**src/rtl/rice_core_pkg.sv**
```systemverilog
// Shared types for the rice core bus fabric.
// The source ID tags each outstanding memory request with the port that issued it.
package rice_core_pkg;

  typedef enum logic {
    RICE_BUS_SOURCE_INST,
    RICE_BUS_SOURCE_DATA
  } rice_bus_source;

  typedef enum logic {
    RICE_BUS_ARB_OPEN,
    RICE_BUS_ARB_LOCKED
  } rice_bus_arb_state;

endpackage

```
**src/rtl/rice_core_bus_arbiter_source_fifo.sv**
```systemverilog
// Ordered queue of grant sources for in-order response routing.
// Pointers wrap at DEPTH, so DEPTH does not have to be a power of two.
module rice_core_bus_arbiter_source_fifo
  import rice_core_pkg::*;
#(
  parameter int DEPTH = 2
) (
  input  logic           i_clk,
  input  logic           i_rst_n,
  input  logic           i_push,
  input  rice_bus_source i_push_id,
  input  logic           i_pop,
  output logic           o_full,
  output logic           o_empty,
  output rice_bus_source o_head
);

  localparam int PTR_W = (DEPTH > 1) ? $clog2(DEPTH) : 1;
  localparam int CNT_W = $clog2(DEPTH + 1);

  logic [PTR_W-1:0] wr_ptr_q;
  logic [PTR_W-1:0] rd_ptr_q;
  logic [CNT_W-1:0] count_q;
  rice_bus_source   slots_q [DEPTH];
  logic             push_ok;
  logic             pop_ok;

  function automatic logic [PTR_W-1:0] next_ptr(input logic [PTR_W-1:0] ptr);
    return (ptr == PTR_W'(DEPTH - 1)) ? '0 : ptr + PTR_W'(1);
  endfunction

  assign o_full  = (count_q == CNT_W'(DEPTH));
  assign o_empty = (count_q == '0);
  assign o_head  = slots_q[rd_ptr_q];
  assign push_ok = i_push && !o_full;
  assign pop_ok  = i_pop && !o_empty;

  always_ff @(posedge i_clk or negedge i_rst_n) begin
    if (!i_rst_n) begin
      wr_ptr_q <= '0;
      rd_ptr_q <= '0;
      count_q  <= '0;
    end else begin
      if (push_ok) wr_ptr_q <= next_ptr(wr_ptr_q);
      if (pop_ok)  rd_ptr_q <= next_ptr(rd_ptr_q);
      case ({push_ok, pop_ok})
        2'b10:   count_q <= count_q + CNT_W'(1);
        2'b01:   count_q <= count_q - CNT_W'(1);
        default: count_q <= count_q;
      endcase
    end
  end

  always_ff @(posedge i_clk or negedge i_rst_n) begin
    if (!i_rst_n) begin
      for (int i = 0; i < DEPTH; i++) slots_q[i] <= RICE_BUS_SOURCE_INST;
    end else if (push_ok) begin
      slots_q[wr_ptr_q] <= i_push_id;
    end
  end

endmodule

```
**src/rtl/rice_core_bus_arbiter.sv**
```systemverilog
// Round-robin 2:1 arbiter joining instruction fetch and load/store onto one memory port.
// A stalled grant is locked until its handshake; responses route by the queued source ID.
module rice_core_bus_arbiter
  import rice_core_pkg::*;
#(
  parameter int XLEN            = 32,
  parameter int MAX_OUTSTANDING = 2
) (
  input  logic              i_clk,
  input  logic              i_rst_n,
  input  logic              i_inst_request_valid,
  output logic              o_inst_request_ready,
  input  logic [XLEN-1:0]   i_inst_address,
  output logic              o_inst_response_valid,
  input  logic              i_inst_response_ready,
  output logic [XLEN-1:0]   o_inst_response_data,
  output logic              o_inst_response_error,
  input  logic              i_data_request_valid,
  output logic              o_data_request_ready,
  input  logic [XLEN-1:0]   i_data_address,
  input  logic [XLEN-1:0]   i_data_write_data,
  input  logic              i_data_write,
  input  logic [XLEN/8-1:0] i_data_strobe,
  output logic              o_data_response_valid,
  input  logic              i_data_response_ready,
  output logic [XLEN-1:0]   o_data_response_data,
  output logic              o_data_response_error,
  output logic              o_mem_request_valid,
  input  logic              i_mem_request_ready,
  output logic [XLEN-1:0]   o_mem_address,
  output logic [XLEN-1:0]   o_mem_write_data,
  output logic              o_mem_write,
  output logic [XLEN/8-1:0] o_mem_strobe,
  input  logic              i_mem_response_valid,
  output logic              o_mem_response_ready,
  input  logic [XLEN-1:0]   i_mem_response_data,
  input  logic              i_mem_response_error
);

  rice_bus_arb_state state_q, state_d;
  rice_bus_source    held_grant_q, last_grant_q, grant, head;
  logic              grant_active, src_valid, full, empty;
  logic              req_handshake, rsp_handshake;

  assign req_handshake = o_mem_request_valid && i_mem_request_ready;
  assign rsp_handshake = i_mem_response_valid && o_mem_response_ready;

  // last_grant resets to DATA so INST wins the first tie after reset.
  always_ff @(posedge i_clk or negedge i_rst_n) begin
    if (!i_rst_n) begin
      state_q      <= RICE_BUS_ARB_OPEN;
      held_grant_q <= RICE_BUS_SOURCE_INST;
      last_grant_q <= RICE_BUS_SOURCE_DATA;
    end else begin
      state_q      <= state_d;
      held_grant_q <= grant;
      if (req_handshake) last_grant_q <= grant;
    end
  end

  always_comb begin
    state_d = state_q;
    case (state_q)
      RICE_BUS_ARB_OPEN:   if (o_mem_request_valid && !i_mem_request_ready) state_d = RICE_BUS_ARB_LOCKED;
      RICE_BUS_ARB_LOCKED: if (req_handshake) state_d = RICE_BUS_ARB_OPEN;
      default:             state_d = RICE_BUS_ARB_OPEN;
    endcase
  end

  always_comb begin
    grant        = RICE_BUS_SOURCE_INST;
    grant_active = 1'b0;
    if (state_q == RICE_BUS_ARB_LOCKED) begin
      grant        = held_grant_q;
      grant_active = 1'b1;
    end else if (!full) begin
      grant_active = i_inst_request_valid || i_data_request_valid;
      if (i_inst_request_valid && i_data_request_valid)
        grant = (last_grant_q == RICE_BUS_SOURCE_DATA) ? RICE_BUS_SOURCE_INST : RICE_BUS_SOURCE_DATA;
      else if (i_data_request_valid)
        grant = RICE_BUS_SOURCE_DATA;
    end
    src_valid = (grant == RICE_BUS_SOURCE_DATA) ? i_data_request_valid : i_inst_request_valid;
    o_mem_request_valid  = grant_active && src_valid && !full;
    o_inst_request_ready = grant_active && (grant == RICE_BUS_SOURCE_INST) && i_mem_request_ready && !full;
    o_data_request_ready = grant_active && (grant == RICE_BUS_SOURCE_DATA) && i_mem_request_ready && !full;
    if (grant == RICE_BUS_SOURCE_DATA) begin
      o_mem_address    = i_data_address;
      o_mem_write_data = i_data_write_data;
      o_mem_write      = i_data_write;
      o_mem_strobe     = i_data_strobe;
    end else begin
      o_mem_address    = i_inst_address;
      o_mem_write_data = '0;
      o_mem_write      = 1'b0;
      o_mem_strobe     = '0;
    end
  end

  rice_core_bus_arbiter_source_fifo #(
    .DEPTH(MAX_OUTSTANDING)
  ) u_source_fifo (
    .i_clk    (i_clk),
    .i_rst_n  (i_rst_n),
    .i_push   (req_handshake),
    .i_push_id(grant),
    .i_pop    (rsp_handshake),
    .o_full   (full),
    .o_empty  (empty),
    .o_head   (head)
  );

  assign o_inst_response_valid = i_mem_response_valid && !empty && (head == RICE_BUS_SOURCE_INST);
  assign o_data_response_valid = i_mem_response_valid && !empty && (head == RICE_BUS_SOURCE_DATA);
  assign o_mem_response_ready  = !empty &&
                                 ((head == RICE_BUS_SOURCE_INST) ? i_inst_response_ready : i_data_response_ready);
  assign o_inst_response_data  = i_mem_response_data;
  assign o_inst_response_error = i_mem_response_error;
  assign o_data_response_data  = i_mem_response_data;
  assign o_data_response_error = i_mem_response_error;

  // A response with nothing outstanding is a memory-side protocol error.
  response_without_request: assert property (@(posedge i_clk) disable iff (!i_rst_n)
    !(i_mem_response_valid && empty));

endmodule

```
**config.mk**
```make
export PLATFORM = asap7
export DESIGN_NAME = rice_core_bus_arbiter
export DESIGN_NICKNAME = d
export VERILOG_FILES = /design/src/rtl/rice_core_pkg.sv /design/src/rtl/rice_core_bus_arbiter_source_fifo.sv /design/src/rtl/rice_core_bus_arbiter.sv
export SDC_FILE = /design/constraint.sdc
export NUM_CORES = 1
export LEC_CHECK = 0
export BUFFER_PORTS_ARGS = -buffer_cell BUFx2_ASAP7_75t_R
export CAP_MARGIN = 20
export CORE_MARGIN = 1
export CORE_UTILIZATION = 29
export CORNER = BC
export CTS_BUF_LIST = BUFx4_ASAP7_75t_R
export DETAILED_ROUTE_END_ITERATION = 12
export HOLD_SLACK_MARGIN = 15.0
export PLACE_DENSITY = 0.79
export SYNTH_ARGS = -nofsm -noshare
export SYNTH_HDL_FRONTEND = slang
export SYNTH_SLANG_ARGS = --single-unit
```
**constraint.sdc**
```tcl
# times in ps, capacitances in fF
create_clock -name i_clk -period 170 [get_ports i_clk]
set_input_delay 0 -clock i_clk [delete_from_list [all_inputs] [get_ports i_clk]]
set_output_delay 0 -clock i_clk [all_outputs]
set_load 5 [all_outputs]
```
**asap7_excerpts/config.mk**
```make
# Some lines of asap7/config.mk
# The design's config.mk overrides what is set with ?=.
export DONT_USE_CELLS          = *x1p*_ASAP7* *xp*_ASAP7*
export DONT_USE_CELLS          += SDF* ICG*
export IO_PLACER_H             ?= M4
export IO_PLACER_V             ?= M5
export PLACE_DENSITY ?= 0.60
export MIN_ROUTING_LAYER       ?= M2
export MIN_CLK_ROUTING_LAYER   ?= M4
export MAX_ROUTING_LAYER       ?= M7
```
**asap7_excerpts/tech.lef**
```lef
# Some lines of asap7/lef/asap7_tech_1x_201209.lef
LAYER M1
  TYPE ROUTING ;
  DIRECTION VERTICAL ;
  PITCH 0.036 ;
  WIDTH 0.018 ;
END M1
LAYER M2
  TYPE ROUTING ;
  DIRECTION HORIZONTAL ;
  WIDTH 0.018 ;
  PITCH 0.045 0.036 ;
END M2
LAYER M3
  TYPE ROUTING ;
  DIRECTION VERTICAL ;
  PITCH 0.036 ;
  WIDTH 0.018 ;
END M3
LAYER M4
  TYPE ROUTING ;
  DIRECTION HORIZONTAL ;
  PITCH 0.048 ;
  WIDTH 0.024 ;
END M4
LAYER M5
  TYPE ROUTING ;
  DIRECTION VERTICAL ;
  PITCH 0.048 ;
  WIDTH 0.024 ;
END M5
LAYER M6
  TYPE ROUTING ;
  DIRECTION HORIZONTAL ;
  PITCH 0.064 ;
  WIDTH 0.032 ;
END M6
LAYER M7
  TYPE ROUTING ;
  DIRECTION VERTICAL ;
  PITCH 0.064 ;
  WIDTH 0.032 ;
  TYPE ROUTING ;
  DIRECTION VERTICAL ;
END M7
# Some lines of asap7/lef/asap7sc7p5t_28_R_1x_220121a.lef
SITE asap7sc7p5t
  CLASS CORE ;
  SIZE 0.054 BY 0.270 ;
END asap7sc7p5t
```
**asap7_excerpts/setRC.tcl**
```tcl
# Some lines of asap7/setRC.tcl
# kohm/um and fF/um, for estimates until the routed wires are extracted.
set_layer_rc -layer M2 -resistance 4.62311E-02 -capacitance 1.84542E-01
set_layer_rc -layer M3 -resistance 3.63251E-02 -capacitance 1.53955E-01
set_layer_rc -layer M4 -resistance 2.03083E-02 -capacitance 1.89434E-01
set_layer_rc -layer M5 -resistance 1.93005E-02 -capacitance 1.71593E-01
set_layer_rc -layer M6 -resistance 1.18619E-02 -capacitance 1.76146E-01
set_layer_rc -layer M7 -resistance 1.25311E-02 -capacitance 1.47030E-01
set_wire_rc -signal -resistance 3.23151E-02 -capacitance 1.73323E-01
set_wire_rc -clock -resistance 5.13971E-02 -capacitance 1.44549E-01
```
**asap7_excerpts/cells.lib**
```liberty
/* Parts of the Liberty data used for synthesis and timing (excerpt, values as in the source).
   Cells: for some kinds of gate, the type with the most instances after synthesis of run 1. Some
   cells of the worst setup path after synthesis of run 1 are included. Some of that path's arcs
   have their delay table, with only the index points near the path's slews and loads. Of an arc's
   conditions, only those that set its delay on the path are kept. Further tables are examples, with
   their first few index points only. Units and nominal conditions, the same in each file, are given
   once. Other cells, attributes and tables are omitted. */
/* asap7/lib/NLDM/asap7sc7p5t_AO_RVT_FF_nldm_211120.lib.gz */
library (asap7sc7p5t_AO_RVT_FF_nldm_211120) {
  delay_model : table_lookup;
  capacitive_load_unit (1,ff);
  leakage_power_unit : "1pW";
  time_unit : "1ps";
  voltage_unit : "1V";
  nom_temperature : 0;
  nom_voltage : 0.77;
  operating_conditions (PVT_0P77V_0C) {
    process : 1;
    temperature : 0;
    voltage : 0.77;
  }
  lu_table_template (delay_template_7x7_x1) {
    variable_1 : input_net_transition;
    variable_2 : total_output_net_capacitance;
  }
  cell (AO21x1_ASAP7_75t_R) {
    area : 0.08748;
    leakage_power () {
      value : 82.0151;
    }
    pin (Y) {
      direction : output;
      function : "(A1 * A2) + (B)";
    }
    pin (A1) {
      direction : input;
      capacitance : 0.620008;
    }
    pin (A2) {
      direction : input;
      capacitance : 0.634173;
    }
    pin (B) {
      direction : input;
      capacitance : 0.634463;
    }
  }
  cell (AO22x2_ASAP7_75t_R) {
    area : 0.1458;
    pin (Y) {
      direction : output;
      function : "(A1 * A2) + (B1 * B2)";
      timing () {
        related_pin : "A2";
        timing_sense : positive_unate;
        timing_type : combinational;
        when : "(A1 * !B1 * !B2)";
        cell_rise (delay_template_7x7_x1) {
          index_1 ("5, 10");
          index_2 ("1.44, 2.88, 5.76");
          values ( \
            "16.8423, 19.4029, 23.7913", \
            "18.3002, 20.8601, 25.2504" \
          );
        }
      }
    }
    pin (A1) {
      direction : input;
      capacitance : 0.572704;
    }
    pin (A2) {
      direction : input;
      capacitance : 0.622443;
    }
    pin (B1) {
      direction : input;
      capacitance : 0.609381;
    }
    pin (B2) {
      direction : input;
      capacitance : 0.648766;
    }
  }
}
/* asap7/lib/NLDM/asap7sc7p5t_INVBUF_RVT_FF_nldm_220122.lib.gz */
library (asap7sc7p5t_INVBUF_RVT_FF_nldm_211120) {
  lu_table_template (delay_template_7x7_x1) {
    variable_1 : input_net_transition;
    variable_2 : total_output_net_capacitance;
  }
  cell (BUFx2_ASAP7_75t_R) {
    area : 0.0729;
    leakage_power () {
      value : 86.9786;
    }
    pin (Y) {
      direction : output;
      function : "A";
    }
    pin (A) {
      direction : input;
      capacitance : 0.577042;
    }
  }
  cell (BUFx6f_ASAP7_75t_R) {
    area : 0.1458;
    pin (Y) {
      direction : output;
      function : "A";
      timing () {
        related_pin : "A";
        timing_sense : positive_unate;
        timing_type : combinational;
        cell_fall (delay_template_7x7_x1) {
          index_1 ("5, 10, 20, 40");
          index_2 ("5.76, 11.52");
          values ( \
            "13.293, 16.0337", \
            "14.9841, 17.745", \
            "18.0847, 20.795", \
            "22.59, 25.426" \
          );
        }
      }
    }
    pin (A) {
      direction : input;
      capacitance : 1.33316;
    }
  }
  cell (INVx4_ASAP7_75t_R) {
    area : 0.08748;
    pin (Y) {
      direction : output;
      function : "!A";
      timing () {
        related_pin : "A";
        timing_sense : negative_unate;
        timing_type : combinational;
        cell_fall (delay_template_7x7_x1) {
          index_1 ("10, 20, 40");
          index_2 ("2.88, 5.76");
          values ( \
            "5.67323, 7.83062", \
            "7.1301, 9.94438", \
            "8.92144, 12.7233" \
          );
        }
      }
    }
    pin (A) {
      direction : input;
      capacitance : 2.5933;
    }
  }
}
/* asap7/lib/NLDM/asap7sc7p5t_OA_RVT_FF_nldm_211120.lib.gz */
library (asap7sc7p5t_OA_RVT_FF_nldm_211120) {
  lu_table_template (delay_template_7x7_x1) {
    variable_1 : input_net_transition;
    variable_2 : total_output_net_capacitance;
  }
  cell (OA211x2_ASAP7_75t_R) {
    area : 0.11664;
    pin (Y) {
      direction : output;
      function : "(A1 * B * C) + (A2 * B * C)";
      timing () {
        related_pin : "C";
        timing_sense : positive_unate;
        timing_type : combinational;
        when : "(A1 * A2 * B)";
        cell_fall (delay_template_7x7_x1) {
          index_1 ("5, 10, 20, 40");
          index_2 ("1.44, 2.88");
          values ( \
            "27.1437, 30.0481", \
            "28.6706, 31.5883", \
            "31.9513, 34.8739", \
            "39.046, 41.9706" \
          );
        }
      }
    }
    pin (A1) {
      direction : input;
      capacitance : 0.541166;
    }
    pin (A2) {
      direction : input;
      capacitance : 0.570419;
    }
    pin (B) {
      direction : input;
      capacitance : 0.437017;
    }
    pin (C) {
      direction : input;
      capacitance : 0.447261;
    }
  }
}
/* asap7/lib/NLDM/asap7sc7p5t_SIMPLE_RVT_FF_nldm_211120.lib.gz */
library (asap7sc7p5t_SIMPLE_RVT_FF_nldm_250407) {
  lu_table_template (delay_template_7x7) {
    variable_1 : input_net_transition;
    variable_2 : total_output_net_capacitance;
  }
  power_lut_template (power_template_7x7) {
    variable_1 : input_transition_time;
    variable_2 : total_output_net_capacitance;
  }
  cell (AND2x2_ASAP7_75t_R) {
    area : 0.08748;
    cell_leakage_power : 91.3895;
    leakage_power () {
      value : 91.3895;
    }
    pin (Y) {
      direction : output;
      function : "(A * B)";
      internal_power () {
        related_pin : "B";
        rise_power (power_template_7x7) {
          index_1 ("5, 10");
          index_2 ("1.44, 2.88, 5.76");
          values ( \
            "0.577474, 0.596758, 0.615319", \
            "0.568742, 0.585598, 0.606037" \
          );
        }
      }
    }
    pin (A) {
      direction : input;
      capacitance : 0.565527;
    }
    pin (B) {
      direction : input;
      capacitance : 0.577011;
    }
  }
  cell (NOR2x1_ASAP7_75t_R) {
    area : 0.08748;
    pin (Y) {
      direction : output;
      function : "(!A * !B)";
      timing () {
        related_pin : "B";
        timing_sense : negative_unate;
        timing_type : combinational;
        cell_rise (delay_template_7x7) {
          index_1 ("10, 20");
          index_2 ("0.72, 1.44");
          values ( \
            "7.35075, 9.4301", \
            "9.11875, 11.9025" \
          );
        }
      }
    }
    pin (A) {
      direction : input;
      capacitance : 1.08944;
    }
    pin (B) {
      direction : input;
      capacitance : 1.10419;
    }
  }
  cell (XNOR2x1_ASAP7_75t_R) {
    area : 0.17496;
    pin (Y) {
      direction : output;
      function : "(A * B) + (!A * !B)";
      timing () {
        related_pin : "B";
        timing_sense : positive_unate;
        timing_type : combinational;
        when : "A";
        cell_rise (delay_template_7x7) {
          index_1 ("5, 10");
          index_2 ("0.72, 1.44");
          values ( \
            "14.3222, 15.7682", \
            "15.2475, 16.6891" \
          );
        }
      }
    }
    pin (A) {
      direction : input;
      capacitance : 1.68122;
    }
    pin (B) {
      direction : input;
      capacitance : 1.69924;
    }
  }
}
/* asap7/lib/NLDM/asap7sc7p5t_SEQ_RVT_FF_nldm_220123.lib */
library (asap7sc7p5t_SEQ_RVT_FF_nldm_220123) {
  cell (DFFASRHQNx1_ASAP7_75t_R) {
    area : 0.37908;
    leakage_power () {
      value : 190.671;
    }
    pin (QN) {
      direction : output;
      function : "IQN";
    }
    pin (CLK) {
      direction : input;
      capacitance : 0.503152;
    }
    pin (D) {
      direction : input;
      capacitance : 0.623429;
    }
    pin (RESETN) {
      direction : input;
      capacitance : 0.802909;
    }
    pin (SETN) {
      direction : input;
      capacitance : 1.16446;
    }
    ff (IQN,IQNN) {
      clear : "!SETN";
      clocked_on : "CLK";
      next_state : "!D";
      preset : "!RESETN";
    }
  }
}
```
# Yosys cells after proc, flatten, opt, wreduce, memory -nomap -nowiden

Index checks and enable logic that the tools add are counted.

Add/subtract/negate cells: 4
Equality and inequality tests: 3
Reduce and logical (&&, ||, !) cells: 25
Mux-type cells: 25
Bitwise operators: 5
$lt $le $gt $ge: 3

Operators with widths:

| cell                                                                          | number |
|---|---|
| 32-bit 2-to-1 mux                                                             | 2 |
| 1-bit logical AND                                                             | 19 |
| 1-bit 2-to-1 mux                                                              | 18 |
| 2-bit == test (second input constant)                                         | 2 |
| 2-bit greater-or-equal comparator (second input constant)                     | 2 |
| 4-bit 2-to-1 mux                                                              | 1 |
| 1-bit NOT with 2-bit output                                                   | 2 |
| 2-bit case mux with 2 select lines                                            | 1 |
| 1-bit logical NOT                                                             | 3 |
| 1-bit NOT                                                                     | 3 |
| 1-bit adder (second input constant)                                           | 2 |
| 2-bit by 1-bit adder with 2-bit output (second input constant)                | 1 |
| 2-bit bitwise mux                                                             | 1 |
| 2-bit by 1-bit == test with 1-bit output (second input constant)              | 1 |
| 2-bit logical NOT                                                             | 1 |
| 2-bit by 1-bit less-than comparator with 1-bit output (second input constant) | 1 |
| 1-bit case mux with 2 select lines                                            | 1 |
| 2-bit nonzero test                                                            | 1 |
| 2-bit by 1-bit subtractor with 2-bit output (second input constant)           | 1 |
| 1-bit demux with 1-bit select                                                 | 1 |
| 1-bit logical OR                                                              | 1 |

Flip-flop bits (word level): 9
Output and inout port bits: 141
Input bits: 142

# Longest topological paths before layout

Gate-level depths: netlist of run 1.

Depth after elaboration: 11
Depth in mapped cells: 8
Mapped depth without buffers: 7

# Modules after synthesis

A second synthesis of run 1 with hierarchy kept.

Cell total of the unflattened synthesis: 251
Area, all modules: 24.728 sq um

Modules (own cells, without submodules):

| module                            | times used | seq. area each (sq um) | cells each | area an instance (sq um) |
|---|---|---|---|---|
| rice_core_bus_arbiter             | 1          | 1.137                  | 216        | 19.843 |
| rice_core_bus_arbiter_source_fifo | 1          | 2.274                  | 35         | 4.884 |

# Worst setup path after synthesis of run 1

OpenSTA, ideal clock, no wires.

Path type: register to register
From: reg u_source_fifo.count_q[0]
To: reg u_source_fifo.count_q[1]
Path buffers: 1
Clock period less this slack: 186.7 ps
Arrival time: 171.2 ps
Stages on the path, launching flop included: 8
Required time: 154.5 ps
Setup slack: -16.7 ps
Cell sequence: DFFASRHQNx1 > INVx4 > OA21x2 > OA211x2 > BUFx6f > NOR2x1 > AO22x2 > XNOR2x1

Cells in the longest elaborated chain, start to end: 10
Elaborated cells between the ends (all ways): 22
Those cells by class: 2 x add/sub; 3 x eq/ne; 6 x mux; 11 x reduce/logical

RTL lines:

| item                                                                             | RTL line                                | text |
|---|---|---|
| from (decl)                                                                      | rice_core_bus_arbiter_source_fifo.sv:23 | `logic [CNT_W-1:0] count_q;` |
| from (signal assigned)                                                           | rice_core_bus_arbiter_source_fifo.sv:47 | `2'b10: count_q <= count_q + CNT_W'(1);` |
| from (signal assigned)                                                           | rice_core_bus_arbiter_source_fifo.sv:48 | `2'b01: count_q <= count_q - CNT_W'(1);` |
| from (signal assigned)                                                           | rice_core_bus_arbiter_source_fifo.sv:49 | `default: count_q <= count_q;` |
| 2-bit == test                                                                    | rice_core_bus_arbiter_source_fifo.sv:32 | `assign o_full = (count_q == CNT_W'(DEPTH));` |
| 1-bit 2-to-1 mux                                                                 | rice_core_bus_arbiter.sv:76             | `end else if (!full) begin` |
| 1-bit 2-to-1 mux                                                                 | rice_core_bus_arbiter.sv:73             | `if (state_q == RICE_BUS_ARB_LOCKED) begin` |
| 1-bit 2-to-1 mux                                                                 | rice_core_bus_arbiter.sv:83             | `src_valid = (grant == RICE_BUS_SOURCE_DATA) ? i_data_request_valid : i_inst_request_valid;` |
| 1-bit logical AND (2 in series)                                                  | rice_core_bus_arbiter.sv:84             | `o_mem_request_valid = grant_active && src_valid && !full;` |
| 1-bit logical AND                                                                | rice_core_bus_arbiter.sv:45             | `assign req_handshake = o_mem_request_valid && i_mem_request_ready;` |
| 1-bit logical AND                                                                | rice_core_bus_arbiter_source_fifo.sv:35 | `assign push_ok = i_push && !o_full;` |
| 2-bit by 1-bit == test with 1-bit output / 2-bit == test (equally long branches) | rice_core_bus_arbiter_source_fifo.sv:46 | `case ({push_ok, pop_ok})` |
| 2-bit case mux with 2 select lines / 2-bit nonzero test (equally long branches)  | -                                       |  |

Parallel ways exist; a longest one is shown, timed or not.
A chain may end at the register's enable or synchronous reset.

# Final worst setup path of run 1

From: reg u_source_fifo.count_q[0]
To: out o_mem_address[3]

Cells in the longest elaborated chain, start to end: 4

RTL lines:

| item              | RTL line                                | text |
|---|---|---|
| 2-bit == test     | rice_core_bus_arbiter_source_fifo.sv:32 |  |
| 1-bit 2-to-1 mux  | rice_core_bus_arbiter.sv:76             |  |
| 1-bit 2-to-1 mux  | rice_core_bus_arbiter.sv:73             |  |
| 32-bit 2-to-1 mux | rice_core_bus_arbiter.sv:87             | `if (grant == RICE_BUS_SOURCE_DATA) begin` |
| to (decl)         | rice_core_bus_arbiter.sv:30             | `output logic [XLEN-1:0] o_mem_address,` |

No other way between the ends.

# The excerpt's cells in the synthesized netlist of run 1

Instances and area:

| cell             | number | area (sq um) |
|---|---|---|
| AND2x2           | 71     | 6.211 |
| BUFx2            | 66     | 4.811 |
| AO21x1           | 26     | 2.274 |
| DFFASRHQNx1      | 9      | 3.412 |
| BUFx6f           | 8      | 1.166 |
| OA211x2          | 4      | 0.467 |
| XNOR2x1          | 3      | 0.525 |
| NOR2x1           | 2      | 0.175 |
| AO22x2           | 1      | 0.146 |
| INVx4            | 1      | 0.087 |
| other types (16) | 46     | 4.432 |
| total            | 237    | 23.707 |

# Cell delays on the worst setup path before layout of run 1

OpenSTA, ideal clock, no wires.

Path type: register to register
Clock arrival at the launching flip-flop: 0.0 ps

Arcs:

| cell        | arc       | edge in and out | input transition (ps) | fanout | load (fF) | cell delay (ps) |
|---|---|---|---|---|---|---|
| DFFASRHQNx1 | CLK -> QN | rise -> rise    | 0.0                   | 3      | 4.91      | 51.6 |
| INVx4       | A -> Y    | rise -> fall    | 39.0                  | 4      | 4.50      | 10.9 |
| OA21x2      | A1 -> Y   | fall -> fall    | 13.8                  | 5      | 3.33      | 22.0 |
| OA211x2     | C -> Y    | fall -> fall    | 13.5                  | 1      | 1.33      | 29.6 |
| BUFx6f      | A -> Y    | fall -> fall    | 11.0                  | 8      | 8.40      | 16.6 |
| NOR2x1      | B -> Y    | fall -> rise    | 10.6                  | 1      | 0.62      | 7.1 |
| AO22x2      | A2 -> Y   | rise -> rise    | 8.6                   | 1      | 1.68      | 18.3 |
| XNOR2x1     | B -> Y    | rise -> rise    | 9.9                   | 1      | 0.62      | 15.0 |

Arrival time: 171.2 ps
Required time: 154.5 ps
Setup slack: -16.7 ps

==> reports/results.tsv, run 1 <==
stage	metric	value	unit
run_status	status	finished with violations	
run_status	violations	setup timing	
sta	setup-tns-final	-3486	ps
sta	max_slew.worst_pin.slew	35.9	ps
setup_path	path_delay_family	buffers and inverters	
floorplan	core	79.9	µm²
setup_path	cp_data_arrival_time	222	ps
floorplan	placementRows	33	
routing	vias	2884	
sta	hold-worst-slack	19.0	ps
setup_path	reg2reg_slack	-16	ps
setup_path	r2r_start	u_source_fifo.count_q[0]	
sta	worst_clock_skew	0.992	ps
setup_path	cp_slowest_stage_delay	50	ps
place	hpwl	674	µm
setup_path	worst-path-buf-inv	5	
sta	hold_viol	0	
setup_path	startpoint_type	flop	
routing	m4_length	126	µm
synth	synthTopCellsByCount	71 x AND2x2, 66 x BUFx2, 26 x AO21x1	
grt	grtUsageTotal	0.0910	
synth	synthSimpleGateAreaFrac	0.322	
clock_network	cts_buffer_depth	2	
routing	wl_m2	327	µm
setup_path	end_kind	primary output	
routing	drt-total-wl	1010	µm
floorplan	dieArea	122	µm²
setup_path	path_cells	INVx4, OR2x6, NAND2x2, OA21x2, BUFx6f, INVx8, BUFx10, AO21x2, BUFx4f	
clock_network	clkSinkCount	9	
setup_path	critPathKind	reg -> out	
synth	synthXorXnorAreaFrac	0.0357	
synth	yosys.area_share.adder	0	
clock_network	cts_tree	built	
sta	slew_viol_final	0	
layout	stdcell_count	507	
synth	synth_area_per_cell	0.100	µm²
synth	synth.most_common_cell	AND2x2	
sta	rsz0062_at_grt	yes	
routing	route.detailed.drc	0	
clock_network	numCtsBuffers	3	
layout	num-nets-final	584	
pwr	p_total	2880	µW
synth	syn_inst	237	
grt	grt_pass1_wl	1460	µm
synth	synth_comb_area_leader	simple AND/OR/NAND/NOR gates	
pwr	p_per_area	59300	mW/mm²
routing	dr.pass1.iters	4	
floorplan	start_util	0.297	
sta	fin_crit	222	ps
run	drv_cap	0	
synth	synth_top_cell_area_share	0.262	
synth	synth_top_flop_cell	DFFASRHQNx1	
setup_path	worstPathRequired	170	ps
clock_network	clock_latency	35	ps
worst_hold_path	hp-class	in -> reg	
synth	yosysWarnings	1	
sta	setup_ws	-51.7	ps
clock_network	cts_root_buf	BUFx4	
synth	synth_top_area_cell	AND2x2	
setup_path	crit_fanout	9	
worst_hold_path	holdCritStartpoint	i_mem_response_valid	
synth	async_reset_ff_frac	1.00	
synth	synth.distinct_cells	26	
floorplan	die_width	11.0	µm
place	port_buffers	183	
sta	finalCritPeriodShare	1.30	
setup_path	cp-startpoint	u_source_fifo.count_q[0]	
layout	insertedDiodeCount	0	
grt	grt_pass1_vias	3025	
pwr	ir_drop	13.7	mV
routing	ant_nets	0	
synth	yosys_register_bits	9	
place	gp_congestion	0.557	
layout	nFillCells	370	
place	place_inst	435	
layout	layout-drive-gt1-share	0.889	
routing	drt_iter0_drc	18	
routing	routedWlPerCell	1.99	µm
sta	relSlewSlack	0.888	
clock_network	htreeDepth	1	
synth	ys_top_cells_by_area	AND2x2 26%, BUFx2 20%, DFFASRHQNx1 14%	
synth	synth_compound_area_frac	0.208	
clock_network	path_clk_slew	11	ps
routing	dr_wl_m3	457	µm
layout	area_growth	104	%
pwr	leakage	0.0373	µW
synth	yosysSeqAreaShare	0.144	
synth	syn_area	23.7	µm²
routing	viasPerCell	5.69	
sta	fmax	4510	MHz
floorplan	io_pins	283	
sta	setup_viol	79	
grt	grt-ovfl-total	0	
grt	grt_max_degree	35	
setup_path	crit_slowest_cell	DFFASRHQNx1	
floorplan	fp.dieH	11.0	µm
[layer usage]
metal | vias to the layer above | track usage | part of all wire
M6 | 2 | 0 | 0
M3 | 306 | 0.181 | 0.45
M4 | 172 | 0.0443 | 0.13
M2 | 1323 | 0.173 | 0.32
M5 | 2 | 0.0481 | 0.095
M1 | 1079 | - | -
M7 | - | 0 | 0
[registers in the layout, summed over array words and instances, names as in the netlist]
signal	flops
u_source_fifo.rd_ptr_q	1
u_source_fifo.wr_ptr_q	1
u_source_fifo.count_q	2
held_grant_q	1
last_grant_q	1
u_source_fifo.slots_q	2
state_q	1
[repair_timing]
item,4_1_cts,5_1_grt
pin swaps,11,9
endpoints found under the hold margin,80,1
setup buffers,3,10
endpoints found under the setup margin,78,81
gates resized for setup,135,34
hold buffers,48,1
cloned,3,4
[logic make-up (layout without fill, tap and decap cells)]
family / after synthesis / in the layout
XOR/XNOR: 5 / 5
buffers and inverters: 86 / 282
AND/OR/NAND/NOR: 86 / 86
AO/OA/AOI/OAI: 50 / 50
other: 1 / 9
flip-flops: 9 / 9
[layout by cell type, fill, tap and decap left out, types with 4 or more instances in the layout]
master,instances
BUFx4,4
AND2x2,32
AO21x1,4
INVx1,6
TIEHIx1,9
OA211x2,4
BUFx2,166
AO21x2,31
NAND2x1,5
BUFx4f,9
DFFASRHQNx1,9
BUFx6f,45
OA21x2,4
BUFx3,41
AND2x4,39
[per-stage QoR]
step	worst slack, ps	area [µm²]	utilization
floorplan	-14.4	27.4	-
global placement	-14.4	37.6	0.470
detailed placement	-16.4	37.6	0.470
CTS	-49.0	45.9	0.575
global route	-57.1	48.5	0.607
finish	-51.7	48.5	0.607
[worst paths after layout]
check	cells past startpoint	end
max in group asynchronous	6	last_grant_q
worst max-delay path	9	o_mem_address[3]
worst min-delay path	6	u_source_fifo.count_q[1]
min in group asynchronous	6	u_source_fifo.rd_ptr_q
worst max register to register	7	u_source_fifo.count_q[1]
worst min register to register	2	u_source_fifo.slots_q[1]
[final cells by class]
class	instances	area [µm²]	share of cell area
tap	66	1.92	0.0397
tie	9	0.394	0.00812
sequential	9	3.41	0.0704
inverter	8	0.496	0.0102
multi-input combinational	141	16.1	0.331
timing repair buffer	269	25.7	0.530
clock buffer	4	0.408	0.00842
timing repair inverter	1	0.0875	0.00180
[power breakdown]
part	internal (µW)	switching (µW)
clock network	55.7	28.7
logic	1450	1170
registers	140	31.7
total	1640	1230
[worst reg2reg max path, stage by stage, from the launching register on]
cell and delay, ps:
DFFASRHQNx1 50, INVx4 7, BUFx3 16, OA21x2 18, OA211x2 36, NOR2x1 12
AO22x2 18, XNOR2x1 16
Note: power is estimated with default switching activity, not from simulation.
==> inputs of run 2 (changes only) <==
BUFFER_PORTS_ARGS = not set   (was -buffer_cell BUFx2_ASAP7_75t_R)
CORE_AREA = 1 1 8.7 8.9   (was not set)
CORE_MARGIN = not set   (was 1)
CORE_UTILIZATION = not set   (was 29)
DIE_AREA = 0 0 9.7 9.9   (was not set)
DONT_BUFFER_PORTS = 1   (was not set)
HOLD_SLACK_MARGIN = not set   (was 15.0)
PLACE_DENSITY = not set   (was 0.79)
==> reports/results.tsv, run 2 (synthesis gave the netlist of run 1 again) <==
stage	metric	value	unit	change
floorplan	core	58.0	µm²	-27%
floorplan	io_pins	283		unchanged
run	drv_cap	0		unchanged
sta	max_slew.worst_pin.slew	36.5	ps	+0.586 ps
sta	relSlewSlack	0.886		-0.00183
layout	num-nets-final	373		-36%
sta	setup_viol	77		-2.5%
place	hpwl	576	µm	-15%
setup_path	end_kind	primary output		
sta	worst_clock_skew	0.871	ps	-0.121 ps
setup_path	worstPathRequired	170	ps	about the same
sta	fin_crit	207	ps	-14.4 ps
routing	m4_length	113	µm	-10%
layout	layout.cells.most_common_list	39 x AND2x4, 32 x AND2x2, 32 x AO21x2, 22 x BUFx3, 15 x BUFx2		
routing	vias	1928		-33%
clock_network	cts_tree	built		
clock_network	clock_latency	35	ps	about the same
sta	finalCritPeriodShare	1.22		-0.0846
sta	rsz0062_at_grt	yes		
run_status	violations	setup timing		
clock_network	path_clk_slew	11	ps	about the same
routing	wl_m2	228	µm	-30%
run_status	status	finished with violations		
floorplan	dieArea	96.0	µm²	-21%
pwr	p_per_area	75100	mW/mm²	+27%
setup_path	critPathKind	reg -> out		
grt	grt_max_degree	14		-60%
layout	final_common_cell	AND2x4		
place	port_buffers	0		-100%
floorplan	start_util	0.409		+0.112
grt	grt-ovfl-total	0		unchanged
clock_network	clkSinkCount	9		unchanged
sta	hold_viol	0		unchanged
sta	setup_ws	-37.3	ps	+14.4 ps
layout	layout-drive-gt1-share	0.791		-0.0976
setup_path	cp_data_arrival_time	207	ps	-14 ps
pwr	p_total	2200	µW	-23%
floorplan	die_width	9.70	µm	-12%
routing	dr_wl_m3	260	µm	-43%
layout	top_regs	u_source_fifo.count_q (2), u_source_fifo.slots_q (2)		
floorplan	fp.dieH	9.90	µm	-10%
sta	slew_viol_final	0		unchanged
setup_path	crit_fanout	8		-1
grt	grt_pass1_vias	1859		-39%
setup_path	startpoint_type	flop		
layout	fin_area	29.3	µm²	-39%
routing	route.detailed.drc	0		unchanged
routing	viasPerCell	6.74		+19%
layout	area_growth	23.7	%	
clock_network	htreeDepth	1		unchanged
clock_network	cts_buffer_depth	2		unchanged
routing	ant_nets	0		unchanged
sta	setup-tns-final	-2477	ps	+1009 ps
routing	drt-total-wl	723	µm	-28%
pwr	ir_drop	8.93	mV	-35%
place	gp_congestion	0.534		-4.2%
worst_hold_path	hp-class	in -> out		
layout	insertedDiodeCount	0		unchanged
floorplan	placementRows	28		-15%
grt	grtUsageTotal	0.0853		-0.00571
routing	routedWlPerCell	2.53	µm	+27%
clock_network	numCtsBuffers	3		unchanged
clock_network	cts_root_buf	BUFx4		
place	dpl_cell_area	24.3	µm²	-35%
grt	grt_pass1_wl	1020	µm	-30%
sta	fmax	4820	MHz	+6.9%
routing	drt_iter0_drc	32		+14
pwr	leakage	0.0231	µW	-38%
routing	dr.pass1.iters	2		-2
[run 2: timing repair]
| action | in CTS | in global routing |
|---|---|---|
| cloned | 8 | 1 |
| endpoints found under the hold margin | 14 | 0 |
| setup buffers | 7 | 3 |
| endpoints found under the setup margin | 75 | 79 |
| pin swaps | 6 | 5 |
| hold buffers | 15 | 0 |
| resized for setup | 32 | 6 |
[run 2: through the flow]
step	worst slack [ps]	util	cells	hold slack (ps)
after global placement	-7.08	0.419	248	-24.0
after global routing	-44.0	0.506	286	0.165
after detailed placement	-8.99	0.419	248	-23.8
final	-37.3	0.506	286	0.151
after floorplan	-14.4	-	245	-25.8
after CTS	-35.5	0.496	282	0.149
[run 2: path summary, 6_finish.rpt]
path / depth (start not counted) / startpoint / slack [ps] / to
worst max register to register: 11 / u_source_fifo.count_q[0] / -27 / u_source_fifo.slots_q[1]
worst min register to register: 2 / u_source_fifo.slots_q[1] / 51 / u_source_fifo.slots_q[1]
max in group asynchronous: 5 / i_rst_n / 139 / last_grant_q
min in group asynchronous: 5 / i_rst_n / 9 / state_q
worst max-delay path: 8 / u_source_fifo.count_q[0] / -37 / o_mem_address[26]
worst min-delay path: 0 / i_mem_response_data[5] / 0.2 / o_inst_response_data[5]
[run 2: area by class of cell]
cell class | count | area (µm²)
repair inverters | 4 | 0.394
fillers | 265 | 28.6
clock buffers | 4 | 0.408
multi-input cells | 141 | 16.1
repair buffers | 55 | 6.46
well taps | 56 | 1.63
tie cells | 9 | 0.394
inverters | 8 | 0.496
flip-flops and latches | 9 | 3.41
[run 2: where the power goes]
| part | leakage (µW) | switching, µW | internal (µW) |
|---|---|---|---|
| registers | 0.00106 | 32.2 | 140 |
| logic | 0.0218 | 993 | 951 |
| clock network | 0.000304 | 30.1 | 55.8 |
[run 2: routing by layer]
| metal | vias to the layer above | global-route usage | share of wire |
|---|---|---|---|
| M1 | 658 | - | - |
| M2 | 838 | 0.168 | 0.32 |
| M3 | 219 | 0.136 | 0.36 |
| M4 | 165 | 0.0537 | 0.16 |
| M5 | 42 | 0.0532 | 0.14 |
| M6 | 6 | 0.0258 | 0.028 |
| M7 | - | 0 | 0 |
[run 2: critical path: stages, from the launching register on]
cell         delay [ps]
DFFASRHQNx1          50
INVx4                 7
OR2x6                19
NAND2x1               9
OA21x2               20
BUFx6f               17
BUFx6f               15
AND2x2               15
AO21x2               18
==> inputs of run 3 (changes only) <==
CORE_AREA = 1 1 8.9 9.1   (was 1 1 8.7 8.9)
DIE_AREA = 0 0 9.9 10.1   (was 0 0 9.7 9.9)
REMOVE_ABC_BUFFERS = 1   (was not set)
SLEW_MARGIN = 0   (was not set)
==> reports/results.tsv, run 3 (synthesis gave the netlist of run 1 again) <==
stage	metric	value	unit	change
run_status	status	finished with violations		
run_status	violations	setup timing		
clock_network	path_clk_slew	11	ps	about the same
layout	top_regs	u_source_fifo.count_q (2), u_source_fifo.slots_q (2)		
place	place_inst	246		-0.81%
sta	hold-worst-slack	0.177	ps	+0.0262 ps
routing	drt-total-wl	1220	µm	+68%
worst_hold_path	hp-class	in -> out		
clock_network	numCtsBuffers	3		unchanged
grt	grt_pass1_vias	1987		+6.9%
sta	slew_viol_final	0		unchanged
sta	hold_viol	0		unchanged
floorplan	placementRows	29		+3.6%
floorplan	die_width	9.90	µm	+2.1%
routing	route.detailed.drc	0		unchanged
place	gp_congestion	0.603		+13%
setup_path	end_kind	primary output		
clock_network	clock_latency	35	ps	about the same
layout	final_common_cell	AND2x2		
layout	area_growth	6.70	%	
layout	nFillCells	330		+25%
grt	grtUsageTotal	0.139		+0.0532
clock_network	clkSinkCount	9		unchanged
pwr	leakage	0.0183	µW	-21%
pwr	ir_drop	8.55	mV	-4.3%
clock_network	cts_buffer_depth	2		unchanged
sta	setup-tns-final	-2503	ps	-26.4 ps
setup_path	worstPathRequired	170	ps	about the same
layout	stdcell_count	272		-4.9%
clock_network	cts_root_buf	BUFx4		
sta	setup_viol	76		-1.3%
routing	dr.pass1.iters	4		+2
sta	rsz0062_at_grt	yes		
routing	routedWlPerCell	4.47	µm	+77%
grt	grt_max_degree	28		+14
floorplan	io_pins	283		unchanged
routing	viasPerCell	7.42		+10%
floorplan	core	61.3	µm²	+5.8%
setup_path	cp_data_arrival_time	208	ps	about the same
place	port_buffers	0		unchanged
setup_path	crit_fanout	27		+19
sta	setup_ws	-38.2	ps	-0.835 ps
pwr	p_total	1850	µW	-16%
layout	num-nets-final	357		-4.3%
layout	insertedDiodeCount	0		unchanged
place	dp_slack	-7.47	ps	+1.53 ps
clock_network	htreeDepth	1		unchanged
pwr	p_per_area	73200	mW/mm²	-2.4%
sta	max_slew.worst_pin.slew	37.0	ps	+0.513 ps
setup_path	critPathKind	reg -> out		
layout	layout.cells.most_common_list	56 x AND2x2, 32 x AO21x2, 18 x BUFx3, 16 x BUFx2, 15 x AND2x4		
run	drv_cap	0		unchanged
sta	worst_clock_skew	0.923	ps	+0.0521 ps
floorplan	dieArea	100	µm²	+4.1%
routing	drt_iter0_drc	31		-3.1%
floorplan	start_util	0.387		-0.0223
place	hpwl	1090	µm	+89%
grt	grt_pass1_wl	1510	µm	+48%
routing	ant_nets	0		unchanged
floorplan	fp.dieH	10.1	µm	+2.0%
sta	fmax	4800	MHz	-0.40%
layout	layout-drive-gt1-share	0.790		-0.00158
grt	grt-ovfl-total	0		unchanged
clock_network	cts_tree	built		
sta	relSlewSlack	0.884		-0.00160
sta	fin_crit	208	ps	+0.835 ps
sta	finalCritPeriodShare	1.22		+0.00491
setup_path	startpoint_type	flop		
routing	vias	2017		+4.6%
-- run 3: cell count changes in the layout (fill, tap and decap cells not counted), sizes merged --
cell,before,now
INV,12,8
BUF,59,47
-- run 3: layer usage --
layer | routed length, µm | global-route usage | vias up | share of wire
M1 | - | - | 624 | -
M2 | 252 | 0.162 | 848 | 0.21
M3 | 225 | 0.117 | 295 | 0.19
M4 | 436 | 0.272 | 200 | 0.36
M5 | 247 | 0.151 | 42 | 0.20
M6 | 45 | 0.0512 | 8 | 0.037
M7 | 8 | 0.00833 | - | 0.0066
-- run 3: cell type report --
type	count	area [µm²]	area share
repair buffers	43	4.02	0.159
clock buffers	4	0.408	0.0161
multi-input cells	141	14.9	0.590
flip-flops and latches	9	3.41	0.135
tie cells	9	0.394	0.0156
inverters	8	0.452	0.0179
well taps	58	1.69	0.0669
-- run 3: worst max-delay path: stages (launching register included) --
cell	delay, ps
DFFASRHQNx1	50
INVx4	7
OR2x6	19
NAND2x2	8
OA21x2	26
INVx5	9
BUFx6f	20
AND2x2	26
-- run 3: report_power, final --
| group | switching, µW | internal, µW | leakage, µW | total (µW) |
|---|---|---|---|---|
| Sequential | 33.9 | 140 | 0.00106 | 174 |
| Combinational | 920 | 674 | 0.0169 | 1590 |
| Clock | 28.5 | 55.7 | 0.000304 | 84.2 |
| Total | 983 | 870 | 0.0183 | 1850 |
-- run 3: per-stage QoR --
step	cell area, µm²	utilization
after floorplan	17.7	-
after global placement	21.4	0.350
after detailed placement	21.4	0.350
after CTS	24.7	0.403
after global routing	25.3	0.413
final	25.3	0.413
-- run 3: final timing paths --
check | end | startpoint | slack, ps | cells past startpoint
hold / removal | o_data_response_data[15] | i_mem_response_data[15] | 0.2 | 0
max in group asynchronous | last_grant_q | i_rst_n | 137 | 5
setup reg to reg | u_source_fifo.slots_q[1] | state_q | -16 | 8
min in group asynchronous | u_source_fifo.count_q[0] | i_rst_n | 9 | 5
setup / recovery | o_mem_strobe[3] | u_source_fifo.count_q[0] | -38 | 7
hold reg to reg | last_grant_q | last_grant_q | 51 | 2
-- run 3: what timing repair did --
action                                  4_1_cts  5_1_grt
endpoints found under the setup margin       75       78
endpoints found under the hold margin        14        0
pin swaps                                     5        6
hold buffers                                 16        0
resized for setup                            41        6
setup buffers                                 4        3
